===== config.mk =====
export PLATFORM = asap7
export DESIGN_NAME = cmd_dispatch_fsm_flat
export DESIGN_NICKNAME = d
export VERILOG_FILES = /design/src/rtl/cmd_dispatch_fsm_pkg.sv /design/src/rtl/cmd_dispatch_fsm_if.sv /design/src/rtl/cmd_dispatch_fsm_tx_byte_queue.sv /design/src/rtl/cmd_dispatch_fsm.sv /design/src/flat_wrapper.sv
export SDC_FILE = /design/constraint.sdc
export NUM_CORES = 1
export LEC_CHECK = 0
export BUFFER_PORTS_ARGS = -buffer_cell BUFx2_ASAP7_75t_R
export CAP_MARGIN = 20
export CORE_MARGIN = 1
export CORE_UTILIZATION = 47
export CORNER = BC
export DETAILED_ROUTE_END_ITERATION = 10
export GPL_ROUTABILITY_DRIVEN = 0
export GPL_TIMING_DRIVEN = 0
export PLACE_DENSITY = 0.66
export SLEW_MARGIN = 40
export SYNTH_ARGS = -nofsm -noshare
export SYNTH_HDL_FRONTEND = slang
export SYNTH_HIERARCHICAL = 1
export SYNTH_MINIMUM_KEEP_SIZE = 0
export SYNTH_SLANG_ARGS = --single-unit

===== constraint.sdc =====
# times in ps, capacitances in fF
create_clock -name clk50m -period 360 [get_ports clk50m]
set_clock_uncertainty 5 [all_clocks]
set_input_delay 54 -clock clk50m [delete_from_list [all_inputs] [get_ports clk50m]]
set_output_delay 54 -clock clk50m [all_outputs]
set_load 0.5 [all_outputs]

===== src/rtl/cmd_dispatch_fsm_pkg.sv =====
// Shared definitions for the command dispatcher: verb and response byte codes,
// the 4-bit state encoding exposed on state_out, and the transmit push payload.
package cmd_dispatch_pkg;

  localparam int unsigned BYTE_W       = 8;
  localparam int unsigned NUM_CHAN_MAX = 8;

  // Verb bytes accepted as the first byte of a frame
  localparam logic [BYTE_W-1:0] VERB_PING   = 8'd2;
  localparam logic [BYTE_W-1:0] VERB_GO     = 8'd6;
  localparam logic [BYTE_W-1:0] VERB_STATUS = 8'd7;

  // Response bytes sent back over the transmitter
  localparam logic [BYTE_W-1:0] RSP_HELLO   = 8'd1;
  localparam logic [BYTE_W-1:0] RSP_DONE    = 8'd3;
  localparam logic [BYTE_W-1:0] RSP_ACK     = 8'd4;
  localparam logic [BYTE_W-1:0] RSP_PONG    = 8'd5;
  localparam logic [BYTE_W-1:0] RSP_NACK    = 8'd8;
  localparam logic [BYTE_W-1:0] RSP_TIMEOUT = 8'd9;

  typedef enum logic [3:0] {
    S_HELLO  = 4'd0,
    S_IDLE   = 4'd1,
    S_ARGS   = 4'd2,
    S_DECODE = 4'd3,
    S_START  = 4'd4,
    S_RUN    = 4'd5,
    S_TXWAIT = 4'd6
  } state_e;

  // One or two response bytes handed to the transmit queue in a single cycle
  typedef struct packed {
    logic              push;
    logic              two;
    logic [BYTE_W-1:0] b0;
    logic [BYTE_W-1:0] b1;
  } tx_push_t;

endpackage


===== src/rtl/cmd_dispatch_fsm_if.sv =====
// Bundle of receiver, transmitter and dispenser-channel signals.
//   master : dispatcher side (drives tx_*, disp_start/count, state_out)
//   slave  : environment side (drives rx_*, tx_busy, disp_done)
interface cmd_dispatch_fsm_if
  import cmd_dispatch_pkg::*;
#(
  parameter int unsigned NUM_CHAN = 3
);
  logic [BYTE_W-1:0]          rx_data;
  logic                       rx_valid;
  logic                       tx_busy;
  logic                       tx_start;
  logic [BYTE_W-1:0]          tx_data;
  logic                       disp_start;
  logic [NUM_CHAN*BYTE_W-1:0] disp_count;
  logic [NUM_CHAN-1:0]        disp_done;
  logic [3:0]                 state_out;

  modport master (
    input  rx_data, rx_valid, tx_busy, disp_done,
    output tx_start, tx_data, disp_start, disp_count, state_out
  );

  modport slave (
    output rx_data, rx_valid, tx_busy, disp_done,
    input  tx_start, tx_data, disp_start, disp_count, state_out
  );
endinterface


===== src/rtl/cmd_dispatch_fsm_tx_byte_queue.sv =====
// Two-entry response byte queue with the start/busy transmit handshake.
//   clk, rst_n      : clock, async active-low reset
//   push_i          : one or two bytes to queue (only issued while empty)
//   tx_busy_i       : transmitter busy level
//   tx_start_o      : one-cycle transmit request (registered)
//   tx_data_o       : byte sent, valid with tx_start_o (registered)
//   queue_idle_c_o  : nothing queued, nothing in flight (combinational)
module tx_byte_queue
  import cmd_dispatch_pkg::*;
(
  input  logic              clk,
  input  logic              rst_n,
  input  tx_push_t          push_i,
  input  logic              tx_busy_i,
  output logic              tx_start_o,
  output logic [BYTE_W-1:0] tx_data_o,
  output logic              queue_idle_c_o
);

  logic [BYTE_W-1:0] head_q, head_d;
  logic [BYTE_W-1:0] tail_q, tail_d;
  logic [1:0]        cnt_q, cnt_d;
  logic              tx_start_q, tx_start_d;
  logic [BYTE_W-1:0] tx_data_q, tx_data_d;
  logic              launch_c;

  // The transmitter may only raise busy the cycle after a start, so the start
  // cycle itself is never used to judge busy.
  assign launch_c       = (cnt_q != 2'd0) && !tx_busy_i && !tx_start_q;
  assign queue_idle_c_o = (cnt_q == 2'd0) && !tx_busy_i && !tx_start_q;
  assign tx_start_o     = tx_start_q;
  assign tx_data_o      = tx_data_q;

  // Load on push, shift out on launch
  always_comb begin
    head_d     = head_q;
    tail_d     = tail_q;
    cnt_d      = cnt_q;
    tx_start_d = 1'b0;
    tx_data_d  = tx_data_q;
    if (push_i.push) begin
      head_d = push_i.b0;
      tail_d = push_i.b1;
      cnt_d  = push_i.two ? 2'd2 : 2'd1;
    end else if (launch_c) begin
      tx_start_d = 1'b1;
      tx_data_d  = head_q;
      head_d     = tail_q;
      cnt_d      = cnt_q - 2'd1;
    end
  end

  always_ff @(posedge clk or negedge rst_n) begin
    if (!rst_n) begin
      head_q     <= '0;
      tail_q     <= '0;
      cnt_q      <= 2'd0;
      tx_start_q <= 1'b0;
      tx_data_q  <= '0;
    end else begin
      head_q     <= head_d;
      tail_q     <= tail_d;
      cnt_q      <= cnt_d;
      tx_start_q <= tx_start_d;
      tx_data_q  <= tx_data_d;
    end
  end

endmodule


===== src/rtl/cmd_dispatch_fsm.sv =====
// Byte-stream command sequencer: assembles verb + NUM_CHAN argument frames,
// starts the dispenser channels, waits for completion and answers via the
// transmit queue.
//   clk50m : system clock
//   reset  : async active-low reset
//   bus    : receiver / transmitter / dispenser signals (master side)
module cmd_dispatch_fsm
  import cmd_dispatch_pkg::*;
#(
  parameter int unsigned NUM_CHAN     = 3,
  parameter logic [23:0] BYTE_TIMEOUT = 24'd5_000_000,
  parameter logic [31:0] RUN_TIMEOUT  = 32'd500_000_000
) (
  input logic               clk50m,
  input logic               reset,
  cmd_dispatch_fsm_if.master bus
);

  localparam int unsigned ARG_W = NUM_CHAN * BYTE_W;
  localparam int unsigned IDX_W = $clog2(NUM_CHAN_MAX + 1);
  localparam int unsigned GAP_W = 24;
  localparam int unsigned RUN_W = 32;

  state_e             state_q, state_d;
  state_e             ret_q, ret_d;
  logic [BYTE_W-1:0]  verb_q, verb_d;
  logic [ARG_W-1:0]   args_q, args_d;
  logic [IDX_W-1:0]   idx_q, idx_d;
  logic [GAP_W-1:0]   gap_q, gap_d;
  logic [RUN_W-1:0]   run_q, run_d;
  logic               disp_start_q, disp_start_d;
  logic [ARG_W-1:0]   disp_count_q, disp_count_d;
  tx_push_t           push_c;
  logic               queue_idle_c;

  tx_byte_queue u_txq (
    .clk            (clk50m),
    .rst_n          (reset),
    .push_i         (push_c),
    .tx_busy_i      (bus.tx_busy),
    .tx_start_o     (bus.tx_start),
    .tx_data_o      (bus.tx_data),
    .queue_idle_c_o (queue_idle_c)
  );

  assign bus.disp_start = disp_start_q;
  assign bus.disp_count = disp_count_q;
  assign bus.state_out  = state_q;

  // Next-state, frame assembly, run supervision and response queuing
  always_comb begin
    state_d      = state_q;
    ret_d        = ret_q;
    verb_d       = verb_q;
    args_d       = args_q;
    idx_d        = idx_q;
    gap_d        = gap_q;
    run_d        = run_q;
    disp_start_d = 1'b0;
    disp_count_d = disp_count_q;
    push_c       = '0;

    case (state_q)
      S_HELLO: begin
        push_c.push = 1'b1;
        push_c.b0   = RSP_HELLO;
        ret_d       = S_IDLE;
        state_d     = S_TXWAIT;
      end

      S_IDLE: begin
        if (bus.rx_valid) begin
          verb_d  = bus.rx_data;
          idx_d   = '0;
          gap_d   = '0;
          state_d = S_ARGS;
        end
      end

      // A byte arriving in the expiry cycle takes priority over the timeout
      S_ARGS: begin
        if (bus.rx_valid) begin
          for (int unsigned i = 0; i < NUM_CHAN; i++) begin
            if (idx_q == IDX_W'(i)) args_d[i*BYTE_W +: BYTE_W] = bus.rx_data;
          end
          idx_d = idx_q + IDX_W'(1);
          gap_d = '0;
          if (idx_q == IDX_W'(NUM_CHAN - 1)) state_d = S_DECODE;
        end else if ((BYTE_TIMEOUT != '0) && (gap_q >= BYTE_TIMEOUT)) begin
          push_c.push = 1'b1;
          push_c.b0   = RSP_NACK;
          ret_d       = S_IDLE;
          state_d     = S_TXWAIT;
        end else if (gap_q != '1) begin
          gap_d = gap_q + GAP_W'(1);
        end
      end

      S_DECODE: begin
        push_c.push = 1'b1;
        ret_d       = S_IDLE;
        state_d     = S_TXWAIT;
        case (verb_q)
          VERB_PING: push_c.b0 = RSP_PONG;
          VERB_STATUS: begin
            push_c.two = 1'b1;
            push_c.b0  = RSP_PONG;
            push_c.b1  = BYTE_W'(bus.disp_done);
          end
          VERB_GO: begin
            push_c.b0 = RSP_ACK;
            if (args_q == '0) begin
              push_c.two = 1'b1;
              push_c.b1  = RSP_DONE;
            end else begin
              ret_d = S_START;
            end
          end
          default: push_c.b0 = RSP_NACK;
        endcase
      end

      S_START: begin
        disp_count_d = args_q;
        disp_start_d = 1'b1;
        run_d        = '0;
        state_d      = S_RUN;
      end

      // Done levels may still reflect the previous run for two cycles
      S_RUN: begin
        if ((run_q >= RUN_W'(2)) && (&bus.disp_done)) begin
          push_c.push = 1'b1;
          push_c.b0   = RSP_DONE;
          ret_d       = S_IDLE;
          state_d     = S_TXWAIT;
        end else if ((RUN_TIMEOUT != '0) && (run_q >= RUN_TIMEOUT)) begin
          push_c.push = 1'b1;
          push_c.b0   = RSP_TIMEOUT;
          ret_d       = S_IDLE;
          state_d     = S_TXWAIT;
        end else if (run_q != '1) begin
          run_d = run_q + RUN_W'(1);
        end
      end

      S_TXWAIT: begin
        if (queue_idle_c) state_d = ret_q;
      end

      default: state_d = S_IDLE;
    endcase

    if (state_d == S_IDLE) disp_count_d = '0;
  end

  always_ff @(posedge clk50m or negedge reset) begin
    if (!reset) begin
      state_q      <= S_HELLO;
      ret_q        <= S_IDLE;
      verb_q       <= '0;
      args_q       <= '0;
      idx_q        <= '0;
      gap_q        <= '0;
      run_q        <= '0;
      disp_start_q <= 1'b0;
      disp_count_q <= '0;
    end else begin
      state_q      <= state_d;
      ret_q        <= ret_d;
      verb_q       <= verb_d;
      args_q       <= args_d;
      idx_q        <= idx_d;
      gap_q        <= gap_d;
      run_q        <= run_d;
      disp_start_q <= disp_start_d;
      disp_count_q <= disp_count_d;
    end
  end

endmodule

===== src/flat_wrapper.sv =====
// flat-port wrapper written by rule: the top's interface ports become plain ports
module cmd_dispatch_fsm_flat import cmd_dispatch_pkg::*;
#(
  parameter int unsigned NUM_CHAN     = 3,
  parameter logic [23:0] BYTE_TIMEOUT = 24'd5_000_000,
  parameter logic [31:0] RUN_TIMEOUT  = 32'd500_000_000
)
  (clk50m, reset, bus_rx_data, bus_rx_valid, bus_tx_busy, bus_disp_done, bus_tx_start, bus_tx_data, bus_disp_start, bus_disp_count, bus_state_out);
  cmd_dispatch_fsm_if #(.NUM_CHAN(NUM_CHAN)) bus_i ();
  input logic clk50m;
  input logic reset;
  input wire logic [$bits(bus_i.rx_data)-1:0] bus_rx_data;
  input wire logic [$bits(bus_i.rx_valid)-1:0] bus_rx_valid;
  input wire logic [$bits(bus_i.tx_busy)-1:0] bus_tx_busy;
  input wire logic [$bits(bus_i.disp_done)-1:0] bus_disp_done;
  output wire logic [$bits(bus_i.tx_start)-1:0] bus_tx_start;
  output wire logic [$bits(bus_i.tx_data)-1:0] bus_tx_data;
  output wire logic [$bits(bus_i.disp_start)-1:0] bus_disp_start;
  output wire logic [$bits(bus_i.disp_count)-1:0] bus_disp_count;
  output wire logic [$bits(bus_i.state_out)-1:0] bus_state_out;
  assign bus_i.rx_data = bus_rx_data;
  assign bus_i.rx_valid = bus_rx_valid;
  assign bus_i.tx_busy = bus_tx_busy;
  assign bus_i.disp_done = bus_disp_done;
  assign bus_tx_start = bus_i.tx_start;
  assign bus_tx_data = bus_i.tx_data;
  assign bus_disp_start = bus_i.disp_start;
  assign bus_disp_count = bus_i.disp_count;
  assign bus_state_out = bus_i.state_out;
  cmd_dispatch_fsm #(.NUM_CHAN(NUM_CHAN), .BYTE_TIMEOUT(BYTE_TIMEOUT), .RUN_TIMEOUT(RUN_TIMEOUT)) u_core (.clk50m(clk50m), .reset(reset), .bus(bus_i));
endmodule

==> impl_metrics.json, run 1 <==
{
  "io_buffers": 51,
  "maxCapViolations": 0,
  "totalPowerFinal_uw": 2700,
  "layout-drive-gt1-share_pct": 27.0,
  "fp.coreArea_um2": 239,
  "m4_track_demand_over_resource_pct": 2.23,
  "syn-instance-count": 743,
  "netlist_area_pre_place_um2": 114,
  "fill_cells": 1297,
  "post-route-period-util_pct": 91.6,
  "max-vdd-ir-drop_v": 0.00568,
  "placedCellCount": 1067,
  "area_growth_syn_to_layout_pct": 19.6,
  "worstPathArrival_ps": 373,
  "clk_latency_ps": 65,
  "pwr_density_cell_nw_per_um2": 19800,
  "timing.critical_path.slowest_cell_delay_ps": 39,
  "synth.top_cells.by_area": "DFFASRHQNx1_ASAP7_75t_R 50%, AND2x2_ASAP7_75t_R 4.5%, AOI211x1_ASAP7_75t_R 4.0%, AO21x1_ASAP7_75t_R 3.9%, NOR2x1_ASAP7_75t_R 3.7%",
  "startpoint_type": "flip-flop",
  "finalHoldViolCount": 0,
  "detailedRoute.firstPassIterationCount": 4,
  "layout.cells.most_common_list": "149 x DFFASRHQNx1_ASAP7_75t_R, 149 x TIEHIx1_ASAP7_75t_R, 89 x BUFx2_ASAP7_75t_R",
  "cts_tree": "built",
  "grt_use_m3_pct": 17.8,
  "relative_slew_slack_pct": 64.7,
  "max_freq_mhz": 3030,
  "time_the_worst_path_needs_with_i_o_delays_and_setup_ps": 330,
  "cts_max_path_buffers": 2,
  "maximum_number_of_pins_on_one_net_before_global_route_repair": 56,
  "data_required_time_at_the_worst_endpoint_ps": 404,
  "wirelength_mm": 2.15,
  "first_pass_grt_wire_length_mm": 3.48,
  "first_iter_violations": 188,
  "max_slew.worst_pin.slew_ps": 113,
  "rsz0062_at_grt": "false",
  "hp-class": "input port to flip-flop",
  "m2_track_usage_gr_pct": 21.2,
  "ys_warn_count": 34,
  "finalSetupViolCount": 0,
  "critical_path.cell_chain": "BUFx2 > INVx2 > AND3x1 > BUFx3 > INVx1 > AOI211x1 > BUFx2 > OR3x1 > BUFx3 > OR4x1 > BUFx3 > AOI21x1",
  "largest_driver_fanout_on_the_critical_path": 10,
  "clkTransAtPathRegs_ps": 15,
  "groute.usage.overall_pct": 8.78,
  "clockRootBuffer": "BUFx4_ASAP7_75t_R",
  "dp.final_hpwl_mm": 1.58,
  "initial_core_util_pct": 47.8,
  "post_drt_via_cell_ratio": 6.91,
  "die_w_um": 17.6,
  "finalMaxSlewViolations": 0,
  "cts_htree_levels": 4,
  "die_area_um2": 309,
  "grt.busiest_layer": "M2",
  "num_antenna_cells": 0,
  "yosys_register_bits": 149,
  "vias": 7652,
  "postRouteAntennaNets": 0,
  "io_pins": 53,
  "worst-setup-path-type": "flip-flop to flip-flop",
  "clock-sinks": 149,
  "cts_buffers": 17,
  "gr-total-overflow": 0,
  "synth.yosys.seq_area_share_pct": 49.5,
  "synth.lib_cells_used.distinct": 42,
  "first_global_vias": 6962,
  "syn_area_per_cell_um2": 0.153,
  "outcome": "finished, final reports clean",
  "synth.largest_area_cell": "DFFASRHQNx1_ASAP7_75t_R",
  "fin_cells": 1108,
  "synth.top_cell.area_share_pct": 49.5,
  "cp_slowest_cell": "DFFASRHQNx1_ASAP7_75t_R",
  "drt_drc": 0,
  "worst_setup_path_end_kind": "flip-flop",
  "leakage_uw": 0.0650,
  "height_of_the_die_um": 17.6,
  "post_layout_nets": 996,
  "timing.setup.tns_ps": 0,
  "critical-path-top-cell-by-count": "BUFx3_ASAP7_75t_R",
  "routed_wirelength_normalized_by_instance_count_um": 1.94,
  "floorplan.rows": 57
}
==> synthesized netlist by cell type <==
cell / number
AND2x2_ASAP7_75t_R: 58
AND3x1_ASAP7_75t_R: 35
AND3x2_ASAP7_75t_R: 1
AND4x1_ASAP7_75t_R: 23
AND5x1_ASAP7_75t_R: 21
AO211x2_ASAP7_75t_R: 2
AO21x1_ASAP7_75t_R: 51
AO221x1_ASAP7_75t_R: 1
AO22x1_ASAP7_75t_R: 3
AO31x2_ASAP7_75t_R: 3
AO32x1_ASAP7_75t_R: 2
AOI211x1_ASAP7_75t_R: 26
AOI21x1_ASAP7_75t_R: 16
AOI221x1_ASAP7_75t_R: 8
BUFx2_ASAP7_75t_R: 33
BUFx3_ASAP7_75t_R: 7
BUFx4_ASAP7_75t_R: 1
BUFx6f_ASAP7_75t_R: 1
DFFASRHQNx1_ASAP7_75t_R: 149
INVx1_ASAP7_75t_R: 80
INVx2_ASAP7_75t_R: 2
INVx3_ASAP7_75t_R: 1
NAND2x1_ASAP7_75t_R: 26
NAND2x2_ASAP7_75t_R: 1
NAND3x1_ASAP7_75t_R: 6
NOR2x1_ASAP7_75t_R: 48
NOR3x1_ASAP7_75t_R: 5
OA211x2_ASAP7_75t_R: 11
OA21x2_ASAP7_75t_R: 19
OA31x2_ASAP7_75t_R: 1
OAI21x1_ASAP7_75t_R: 16
OR2x2_ASAP7_75t_R: 8
OR3x1_ASAP7_75t_R: 27
OR3x2_ASAP7_75t_R: 1
OR3x4_ASAP7_75t_R: 2
OR4x1_ASAP7_75t_R: 17
OR4x2_ASAP7_75t_R: 2
OR5x1_ASAP7_75t_R: 7
TIEHIx1_ASAP7_75t_R: 2
TIELOx1_ASAP7_75t_R: 1
XNOR2x2_ASAP7_75t_R: 9
XOR2x2_ASAP7_75t_R: 10
==> worst max-delay path: cells and delay by family, from the launching register on <==
| family | cells | cell delay, ps |
|---|---|---|
| buffers and inverters | 7 | 155 |
| AND/OR/NAND/NOR | 3 | 80 |
| flip-flops | 1 | 39 |
| AO/OA/AOI/OAI | 2 | 30 |
==> power breakdown <==
group / switching, uW / total [uW] / internal, uW
Combinational: 537 / 1050 / 517
Sequential: 190 / 1040 / 849
Clock: 295 / 610 / 315
==> metrics by stage <==
step | cell area, um2 | hold WS (ps) | util [%] | worst slack [ps]
after floorplan | 121 | 23.2 | - | 49.8
after global placement | 128 | 33.0 | 53.6 | 17.1
after detailed placement | 129 | 32.6 | 54.0 | 17.3
after CTS | 136 | 0.892 | 56.9 | 12.3
after global routing | 136 | 0.450 | 57.2 | 19.8
final | 136 | 3.65 | 57.2 | 30.4
==> layer usage <==
layer,wire length (um),up-vias
M6,0,0
M7,0,-
M2,855,4329
M1,-,2901
M4,156,53
M3,1090,369
M5,50,0
==> cells by family after synthesis <==
group / count (synthesis) / synth area share, %
compound gates: 159 / 17.3
xor+xnor: 19 / 2.67
flops: 149 / 49.5
other cells: 3 / 0.115
simple gates: 288 / 24.2
buf+inv: 125 / 6.10
==> state kept, by name (all words and copies together), names as in the netlist <==
register                 cells
u_core/run_q                32
u_core/u_txq/tail_q          8
u_core/verb_q                8
u_core/bus.disp_count       24
u_core/u_txq/tx_data_o       8
u_core/u_txq/tx_start_o      1
u_core/ret_q                 2
u_core/idx_q                 4
u_core/bus.state_out         3
u_core/u_txq/head_q          8
u_core/gap_q                24
u_core/bus.disp_start        1
u_core/args_q               24
u_core/u_txq/cnt_q           2
==> cell type report <==
type	instances	area, um2	area share, %
flip-flops and latches	149	56.5	41.4
multi-input cells	466	50.4	37.0
tie cells	159	6.95	5.10
repair buffers	63	5.42	3.98
inverters	83	3.69	2.71
clock buffers	18	3.60	2.64
well taps	114	3.32	2.44
plain buffers	42	3.27	2.39
clock inverters	14	3.19	2.34
==> worst paths after layout <==
kind	to	slack, ps	from	cells after the start
max in group asynchronous	u_core/args_q[23]$_DFFE_PN0P_	261	reset	4
worst max register to register	u_core/u_txq/tx_data_o[3]$_DFFE_PN0P_	30	u_core/bus.state_out[1]$_DFF_PN0_	12
worst min-delay path	u_core/args_q[8]$_DFFE_PN0P_	4	bus_rx_data[0]	2
worst min register to register	u_core/ret_q[2]$_DFFE_PN0P_	33	u_core/ret_q[2]$_DFFE_PN0P_	1
min in group asynchronous	u_core/u_txq/tx_data_o[7]$_DFFE_PN0P_	6	reset	3
worst max-delay path	u_core/u_txq/tx_data_o[3]$_DFFE_PN0P_	30	u_core/bus.state_out[1]$_DFF_PN0_	12
==> timing repair <==
action | CTS | global route
endpoints found under the setup margin | 0 | 2
gates resized for setup | 0 | 0
hold endpoints to repair | 3 | 6
hold buffers | 2 | 4
setup buffers | 0 | 3
Power figures use the tool's default switching activity.
==> run 2: changes to the inputs <==
--- a/config.mk
+++ b/config.mk
@@ -5,7 +5,8 @@
 export SDC_FILE = /design/constraint.sdc
 export NUM_CORES = 1
 export LEC_CHECK = 0
-export BUFFER_PORTS_ARGS = -buffer_cell BUFx2_ASAP7_75t_R
+export ABC_AREA = 1
+export BUFFER_PORTS_ARGS = -buffer_cell BUFx4_ASAP7_75t_R
 export CAP_MARGIN = 20
 export CORE_MARGIN = 1
 export CORE_UTILIZATION = 47
==> run 2 against run 1 <==
Against the previous run: design area grew 15%; power rose by 16%; non-clock buffer count fell by 9; core utilization down 1.6 points; highest routed layer unchanged; worst hold slack better by 1.6 ps; largest cell class is now multi-input combinational cells; wire length grew 14%; critical path depth increased by 1; clock-buffer cell count increased by 4; flip-flop and latch count stayed put; synthesized cell count increased by 35%.
==> impl_metrics.json, run 2 <==
{
  "ff2ff_setup_slack_ps": 47,
  "dp.final_hpwl_mm": 1.82,
  "synth.largest_area_cell": "DFFASRHQNx1_ASAP7_75t_R",
  "r2r_start": "u_core/bus.state_out[1]$_DFF_PN0_",
  "syn_area_per_cell_um2": 0.134,
  "clockRootBuffer": "BUFx4_ASAP7_75t_R",
  "synth.most_common_cell": "NAND2x1_ASAP7_75t_R",
  "postCtsSetupBuffers": 0,
  "startpoint": "u_core/bus.state_out[1]$_DFF_PN0_",
  "wirelength_mm": 2.46,
  "largest_register_ffs": 32,
  "synth.cells.most_frequent": "152 x NAND2x1_ASAP7_75t_R, 149 x DFFASRHQNx1_ASAP7_75t_R, 145 x NOR2x1_ASAP7_75t_R",
  "largest_register": "u_core/run_q",
  "share_seq_of_total_power_pct": 29.6,
  "power.internal_uw": 1810,
  "first_global_vias": 8277,
  "height_of_the_die_um": 18.9,
  "fp.coreArea_um2": 282,
  "post_drt_via_cell_ratio": 6.56,
  "num_antenna_cells": 0,
  "finalHoldViolCount": 0,
  "most_common_cell_after_layout_fill_and_taps_aside": "NAND2x1_ASAP7_75t_R",
  "max-vdd-ir-drop_v": 0.00846,
  "postRouteAntennaNets": 0,
  "io_pins": 53,
  "path_delay_family": "simple AND/OR/NAND/NOR gates",
  "clk_latency_ps": 64,
  "timing.critical_path.slowest_cell_delay_ps": 62,
  "startpoint_type": "flip-flop",
  "hp-class": "input port to asynchronous set/reset pin",
  "rsz0062_at_grt": "false",
  "total_switching_power_uw": 1310,
  "cts_max_path_buffers": 2,
  "routed_wirelength_normalized_by_instance_count_um": 1.80,
  "pwr_density_cell_nw_per_um2": 20000,
  "relative_slew_slack_pct": 70.4,
  "netlist_area_pre_place_um2": 134,
  "first_pass_grt_wire_length_mm": 4.03,
  "critical_path.cell_chain": "INVx3 > AND3x1 > BUFx6f > AND2x4 > OAI21x1 > NAND2x2 > INVx1 > NAND2x1 > BUFx6f > INVx5 > NAND3x2 > NOR2x1 > NOR2x1",
  "layout.cells.most_common_list": "152 x NAND2x1_ASAP7_75t_R, 149 x DFFASRHQNx1_ASAP7_75t_R, 149 x TIEHIx1_ASAP7_75t_R",
  "ys_warn_count": 34,
  "m4_wirelength_um": 146,
  "groute.usage.overall_pct": 8.63,
  "combinationalPowerShare_pct": 49.6,
  "synth.top_cells.by_area": "DFFASRHQNx1_ASAP7_75t_R 42%, NAND2x1_ASAP7_75t_R 9.9%, NOR2x1_ASAP7_75t_R 9.4%, AO21x1_ASAP7_75t_R 6.2%, OAI21x1_ASAP7_75t_R 6.2%",
  "drt-m2-wl_mm": 1.01,
  "drt_drc": 0,
  "post-route-period-util_pct": 86.8,
  "cts_htree_levels": 4,
  "outcome": "finished, final reports clean",
  "io_buffers": 50,
  "synth.lib_cells_used.distinct": 36,
  "floorplan.rows": 62,
  "cp_slowest_cell": "DFFASRHQNx1_ASAP7_75t_R",
  "time_the_worst_path_needs_with_i_o_delays_and_setup_ps": 313,
  "post_layout_nets": 1247,
  "routed-wl-m3_mm": 1.26,
  "r2r_cells": 13,
  "timing.setup.tns_ps": 0,
  "max_slew.worst_pin.slew_ps": 94.9,
  "synth.yosys.seq_area_share_pct": 42.0,
  "worst_setup_path_end_kind": "flip-flop",
  "pwr-share-clk_pct": 20.8,
  "power.share.switching_pct": 42.0,
  "worst_r2r_endpoint": "u_core/u_txq/tx_data_o[3]$_DFFE_PN0P_",
  "maximum_number_of_pins_on_one_net_before_global_route_repair": 56,
  "finalSetupViolCount": 0,
  "cts_tree": "built",
  "cts_resized": 0,
  "syn-instance-count": 1004,
  "cp.buffers_inverters": 5,
  "yosys_register_bits": 149,
  "clkTransAtPathRegs_ps": 12,
  "highest-signal-layer": "M5",
  "async_reset_ff_share_pct": 100,
  "clock-sinks": 149,
  "synth.top_cell.area_share_pct": 42.0,
  "placed_cell_area_um2": 151,
  "vias": 8978,
  "worstPathArrival_ps": 355,
  "maxCapViolations": 0,
  "leakage_uw": 0.0772,
  "max_freq_mhz": 3200,
  "post_layout_instance_area_um2": 157,
  "data_required_time_at_the_worst_endpoint_ps": 403,
  "cts_buffers": 17,
  "ys.flop_type": "DFFASRHQNx1_ASAP7_75t_R",
  "detailedRoute.firstPassIterationCount": 2,
  "worst-setup-path-type": "flip-flop to flip-flop",
  "die_area_um2": 358,
  "first_iter_violations": 212,
  "initial_core_util_pct": 47.7,
  "finalMaxSlewViolations": 0,
  "layout-drive-gt1-share_pct": 16.7,
  "die_w_um": 18.9,
  "area_growth_syn_to_layout_pct": 16.5,
  "largest_driver_fanout_on_the_critical_path": 10,
  "gr-total-overflow": 0
}
run 2: changes by cell type after synthesis, sizes merged, moves of 13 or more:
cell | before | now
AND5 | 21 | 1
NAND2 | 27 | 156
AO21 | 51 | 96
OR4 | 19 | 3
NOR2 | 48 | 154
OAI21 | 16 | 72
OR3 | 30 | 0
OA21 | 19 | 6
AOI21 | 16 | 55
AND2 | 58 | 27
AOI211 | 26 | 0
INV | 83 | 131
run 2: worst max-delay path by stage:
| stage | cells past startpoint | end |
|---|---|---|
| finish | 13 | u_core/u_txq/tx_data_o[3]$_DFFE_PN0P_ |
| global route | 13 | u_core/u_txq/tx_data_o[3]$_DFFE_PN0P_ |
| CTS | 13 | u_core/u_txq/cnt_q[1]$_DFFE_PN0P_ |
| detailed placement | 13 | u_core/u_txq/tx_data_o[3]$_DFFE_PN0P_ |
| global placement | 13 | u_core/u_txq/cnt_q[1]$_DFFE_PN0P_ |
| floorplan | 13 | u_core/u_txq/cnt_q[1]$_DFFE_PN0P_ |
run 2: power groups by stage:
stage                     clock (uW)  combinational [uW]  sequential, uW
after floorplan                    0                1260             918
after CTS                        656                1560             926
after detailed placement           0                1550             937
after global routing             677                1630             936
after global placement             0                1540             938
final                            651                1550             925
run 2: timing repair:
action	4_1_cts	5_1_grt
hold endpoints to repair	43	0
setup endpoints to repair	0	0
hold buffers	1	0
run 2: cell type report:
| type | count | area [um2] |
|---|---|---|
| Clock buffer | 22 | 4.53 |
| Tap cell | 124 | 3.62 |
| Buffer | 43 | 4.30 |
| Clock inverter | 10 | 1.40 |
| Sequential cell | 149 | 56.5 |
| Multi-Input combinational cell | 678 | 67.6 |
| Timing Repair Buffer | 53 | 5.83 |
| Fill cell | 1529 | 125 |
| Inverter | 131 | 5.93 |
| Tie cell | 159 | 6.95 |
run 2: routing by layer:
layer / vias up / GRT usage, %
M4: 51 / 2.09
M2: 5113 / 20.5
M1: 3496 / -
M6: 0 / 0
M3: 318 / 17.7
M5: 0 / 1.93
M7: - / 0
run 2: metrics by stage:
step                power (uW)  cells  util (%)  worst slack (ps)  hold WS (ps)
floorplan                 2180   1160         -              80.6          23.2
global placement          2480   1334      53.2              55.6          33.9
detailed placement        2490   1336      53.4              54.0          34.3
CTS                       3140   1369      55.5              50.9          3.77
global route              3240   1369      55.5              35.4          2.43
finish                    3130   1369      55.5              47.5          5.28
run 2: cell families (layout without fill, tap and decap cells):
logic type,after synthesis,in the layout,synth area share (%)
flops,149,149,42.0
buf+inv,174,259,7.61
compound gates,235,235,18.3
simple gates,422,422,29.4
xor+xnor,21,21,2.51
other cells,3,159,0.0976
==> run 3: changes to the inputs <==
--- a/config.mk
+++ b/config.mk
@@ -8,13 +8,15 @@
 export ABC_AREA = 1
 export BUFFER_PORTS_ARGS = -buffer_cell BUFx4_ASAP7_75t_R
 export CAP_MARGIN = 20
+export CELL_PAD_IN_SITES_DETAIL_PLACEMENT = 1
+export CELL_PAD_IN_SITES_GLOBAL_PLACEMENT = 2
 export CORE_MARGIN = 1
-export CORE_UTILIZATION = 47
+export CORE_UTILIZATION = 45
 export CORNER = BC
 export DETAILED_ROUTE_END_ITERATION = 10
 export GPL_ROUTABILITY_DRIVEN = 0
 export GPL_TIMING_DRIVEN = 0
-export PLACE_DENSITY = 0.66
+export PLACE_DENSITY = 0.84
 export SLEW_MARGIN = 40
 export SYNTH_ARGS = -nofsm -noshare
 export SYNTH_HDL_FRONTEND = slang
==> constraint.sdc (replaced) <==
# times in ps, capacitances in fF
create_clock -name clk50m -period 390 [get_ports clk50m]
set_clock_uncertainty 5 [all_clocks]
set_input_delay 58.5 -clock clk50m [delete_from_list [all_inputs] [get_ports clk50m]]
set_output_delay 58.5 -clock clk50m [all_outputs]
set_load 0.5 [all_outputs]
==> run 3 against run 2 <==
Against the previous run: worst hold slack gained 4.2 ps; global-route usage up 0.46 points; critical path type unchanged; via count is 0.16% higher; first-iteration DRC count fell by 29%; setup slack better by 28 ps; clock-buffer cell count is 3 lower.
==> impl_metrics.json, run 3 (same netlist as run 2, synthesis figures left out) <==
{
  "io_pins": 53,
  "placedCellCount": 1339,
  "clockRootBuffer": "BUFx4_ASAP7_75t_R",
  "rsz0062_at_grt": "false",
  "clkTransAtPathRegs_ps": 15,
  "post_drt_via_cell_ratio": 6.55,
  "layout-drive-gt1-share_pct": 16.8,
  "detailedRoute.firstPassIterationCount": 4,
  "largest_driver_fanout_on_the_critical_path": 10,
  "most_common_cell_after_layout_fill_and_taps_aside": "NAND2x1_ASAP7_75t_R",
  "maximum_number_of_pins_on_one_net_before_global_route_repair": 45,
  "largest_register_ffs": 32,
  "die_w_um": 19.3,
  "height_of_the_die_um": 19.3,
  "max_freq_mhz": 3180,
  "worst-setup-path-type": "flip-flop to flip-flop",
  "postCtsSetupBuffers": 0,
  "layout.cells.most_common_list": "152 x NAND2x1_ASAP7_75t_R, 149 x DFFASRHQNx1_ASAP7_75t_R, 149 x TIEHIx1_ASAP7_75t_R",
  "fill_cells": 2123,
  "endpoint": "u_core/u_txq/tx_data_o[3]$_DFFE_PN0P_",
  "hp-class": "input port to flip-flop",
  "relative_slew_slack_pct": 75.2,
  "dp.final_hpwl_mm": 1.99,
  "setup_ws_ps": 75.3,
  "pwr_density_cell_nw_per_um2": 18200,
  "grt_use_m3_pct": 19.0,
  "cts_max_path_buffers": 2,
  "finalMaxSlewViolations": 0,
  "post-route-period-util_pct": 80.7,
  "num_antenna_cells": 0,
  "startpoint_type": "flip-flop",
  "first_global_vias": 8623,
  "r2r_cells": 13,
  "r2r_start": "u_core/bus.state_out[1]$_DFF_PN0_",
  "clk_latency_ps": 64,
  "ff2ff_setup_slack_ps": 75,
  "postRouteAntennaNets": 0,
  "area_growth_syn_to_layout_pct": 17.8,
  "gr-total-overflow": 0,
  "preCtsSetupSlack_ps": 82.1,
  "leakage_uw": 0.0774,
  "vias": 8992,
  "routed_wirelength_normalized_by_instance_count_um": 1.94,
  "outcome": "finished, final reports clean",
  "floorplan.rows": 63,
  "fp.coreArea_um2": 293,
  "post_layout_nets": 1249,
  "worst_setup_path_end_kind": "flip-flop",
  "finalSetupViolCount": 0,
  "max-vdd-ir-drop_v": 0.00781,
  "data_required_time_at_the_worst_endpoint_ps": 434,
  "worst_r2r_endpoint": "u_core/u_txq/tx_data_o[3]$_DFFE_PN0P_",
  "cts_buffers": 17,
  "m4_track_demand_over_resource_pct": 2.06,
  "initial_core_util_pct": 45.9,
  "first_pass_grt_wire_length_mm": 4.29,
  "cts_tree": "built",
  "groute.usage.overall_pct": 9.09,
  "startpoint": "u_core/bus.state_out[1]$_DFF_PN0_",
  "io_buffers": 50,
  "maxCapViolations": 0,
  "time_the_worst_path_needs_with_i_o_delays_and_setup_ps": 315,
  "drt_drc": 0,
  "grt.busiest_layer": "M2",
  "timing.setup.tns_ps": 0,
  "worstPathArrival_ps": 359,
  "m2_track_usage_gr_pct": 21.6,
  "die_area_um2": 372,
  "fin_cells": 1373,
  "max_slew.worst_pin.slew_ps": 79.2,
  "cts_htree_levels": 4,
  "largest_register": "u_core/run_q",
  "clock-sinks": 149,
  "first_iter_violations": 150,
  "finalHoldViolCount": 0,
  "postLayoutCoreUtil_pct": 54.0,
  "wirelength_mm": 2.66
}
==> run 3: cell count changes in the layout (fill, tap and decap cells not counted) <==
| cell | before | now |
|---|---|---|
| BUFx12_ASAP7_75t_R | 5 | 2 |
| BUFx2_ASAP7_75t_R | 22 | 23 |
| BUFx16f_ASAP7_75t_R | 2 | 3 |
| CKINVDCx5p33_ASAP7_75t_R | 0 | 6 |
| INVx4_ASAP7_75t_R | 3 | 1 |
| INVx3_ASAP7_75t_R | 4 | 2 |
| CKINVDCx8_ASAP7_75t_R | 0 | 1 |
==> run 3: cell type report <==
class                   instances  area, um2  share of cell area, %
multi-input cells             678       67.6                   42.7
flip-flops and latches        149       56.5                   35.7
tie cells                     159       6.95                   4.39
repair buffers                 55       6.23                   3.93
inverters                     131       5.93                   3.75
plain buffers                  43       4.30                   2.72
clock buffers                  19       3.83                   2.42
well taps                     126       3.67                   2.32
clock inverters                13       3.32                   2.10
==> run 3: worst min path at each step <==
| stage | end | depth (start not counted) | slack (ps) | startpoint |
|---|---|---|---|---|
| after CTS | u_core/gap_q[17]$_DFFE_PN0P_ | 2 | 2 | reset |
| after global placement | u_core/gap_q[5]$_DFFE_PN0P_ | 1 | 34 | u_core/gap_q[5]$_DFFE_PN0P_ |
| final | u_core/args_q[15]$_DFFE_PN0P_ | 2 | 10 | bus_rx_data[7] |
| after global routing | u_core/args_q[15]$_DFFE_PN0P_ | 2 | 5 | bus_rx_data[7] |
| after detailed placement | u_core/gap_q[5]$_DFFE_PN0P_ | 1 | 34 | u_core/gap_q[5]$_DFFE_PN0P_ |
| after floorplan | u_core/ret_q[0]$_DFFE_PN1P_ | 0 | 28 | reset |
==> run 3: power by group <==
group	internal (uW)	switching, uW	total (uW)
sequential	728	126	854
clock	307	284	590
combinational	600	837	1440
==> run 3: layer usage <==
metal  part of all wire (%)  routed length [um]  vias to the layer above
M7                        0                   0                        -
M5                      1.5                  41                        0
M3                       51                1370                      248
M4                      4.3                 115                       46
M2                       43                1130                     5198
M1                        -                   -                     3500
M6                        0                   0                        0
==> run 3: timing repair <==
action	4_1_cts	5_1_grt
resized for setup	0	0
hold buffers	1	1
endpoints found under the hold margin	28	1
==> run 3: through the flow <==
stage / cell area (um2) / power [uW] / hold WS, ps
after detailed placement: 151 / 2320 / 34.2
final: 158 / 2880 / 9.52
after CTS: 158 / 2910 / 2.24
after global placement: 150 / 2300 / 33.9
after floorplan: 141 / 2010 / 27.7
after global routing: 158 / 3000 / 5.48
==> run 3: critical path, stage by stage, from the launching register on <==
cell	delay, ps
DFFASRHQNx1_ASAP7_75t_R	62
INVx3_ASAP7_75t_R	15
AND3x1_ASAP7_75t_R	24
BUFx6f_ASAP7_75t_R	18
AND2x4_ASAP7_75t_R	18
OAI21x1_ASAP7_75t_R	20
NAND2x2_ASAP7_75t_R	19
INVx1_ASAP7_75t_R	9
NAND2x1_ASAP7_75t_R	14
BUFx6f_ASAP7_75t_R	20
INVx5_ASAP7_75t_R	14
NAND3x2_ASAP7_75t_R	28
NOR2x1_ASAP7_75t_R	14
NOR2x1_ASAP7_75t_R	9
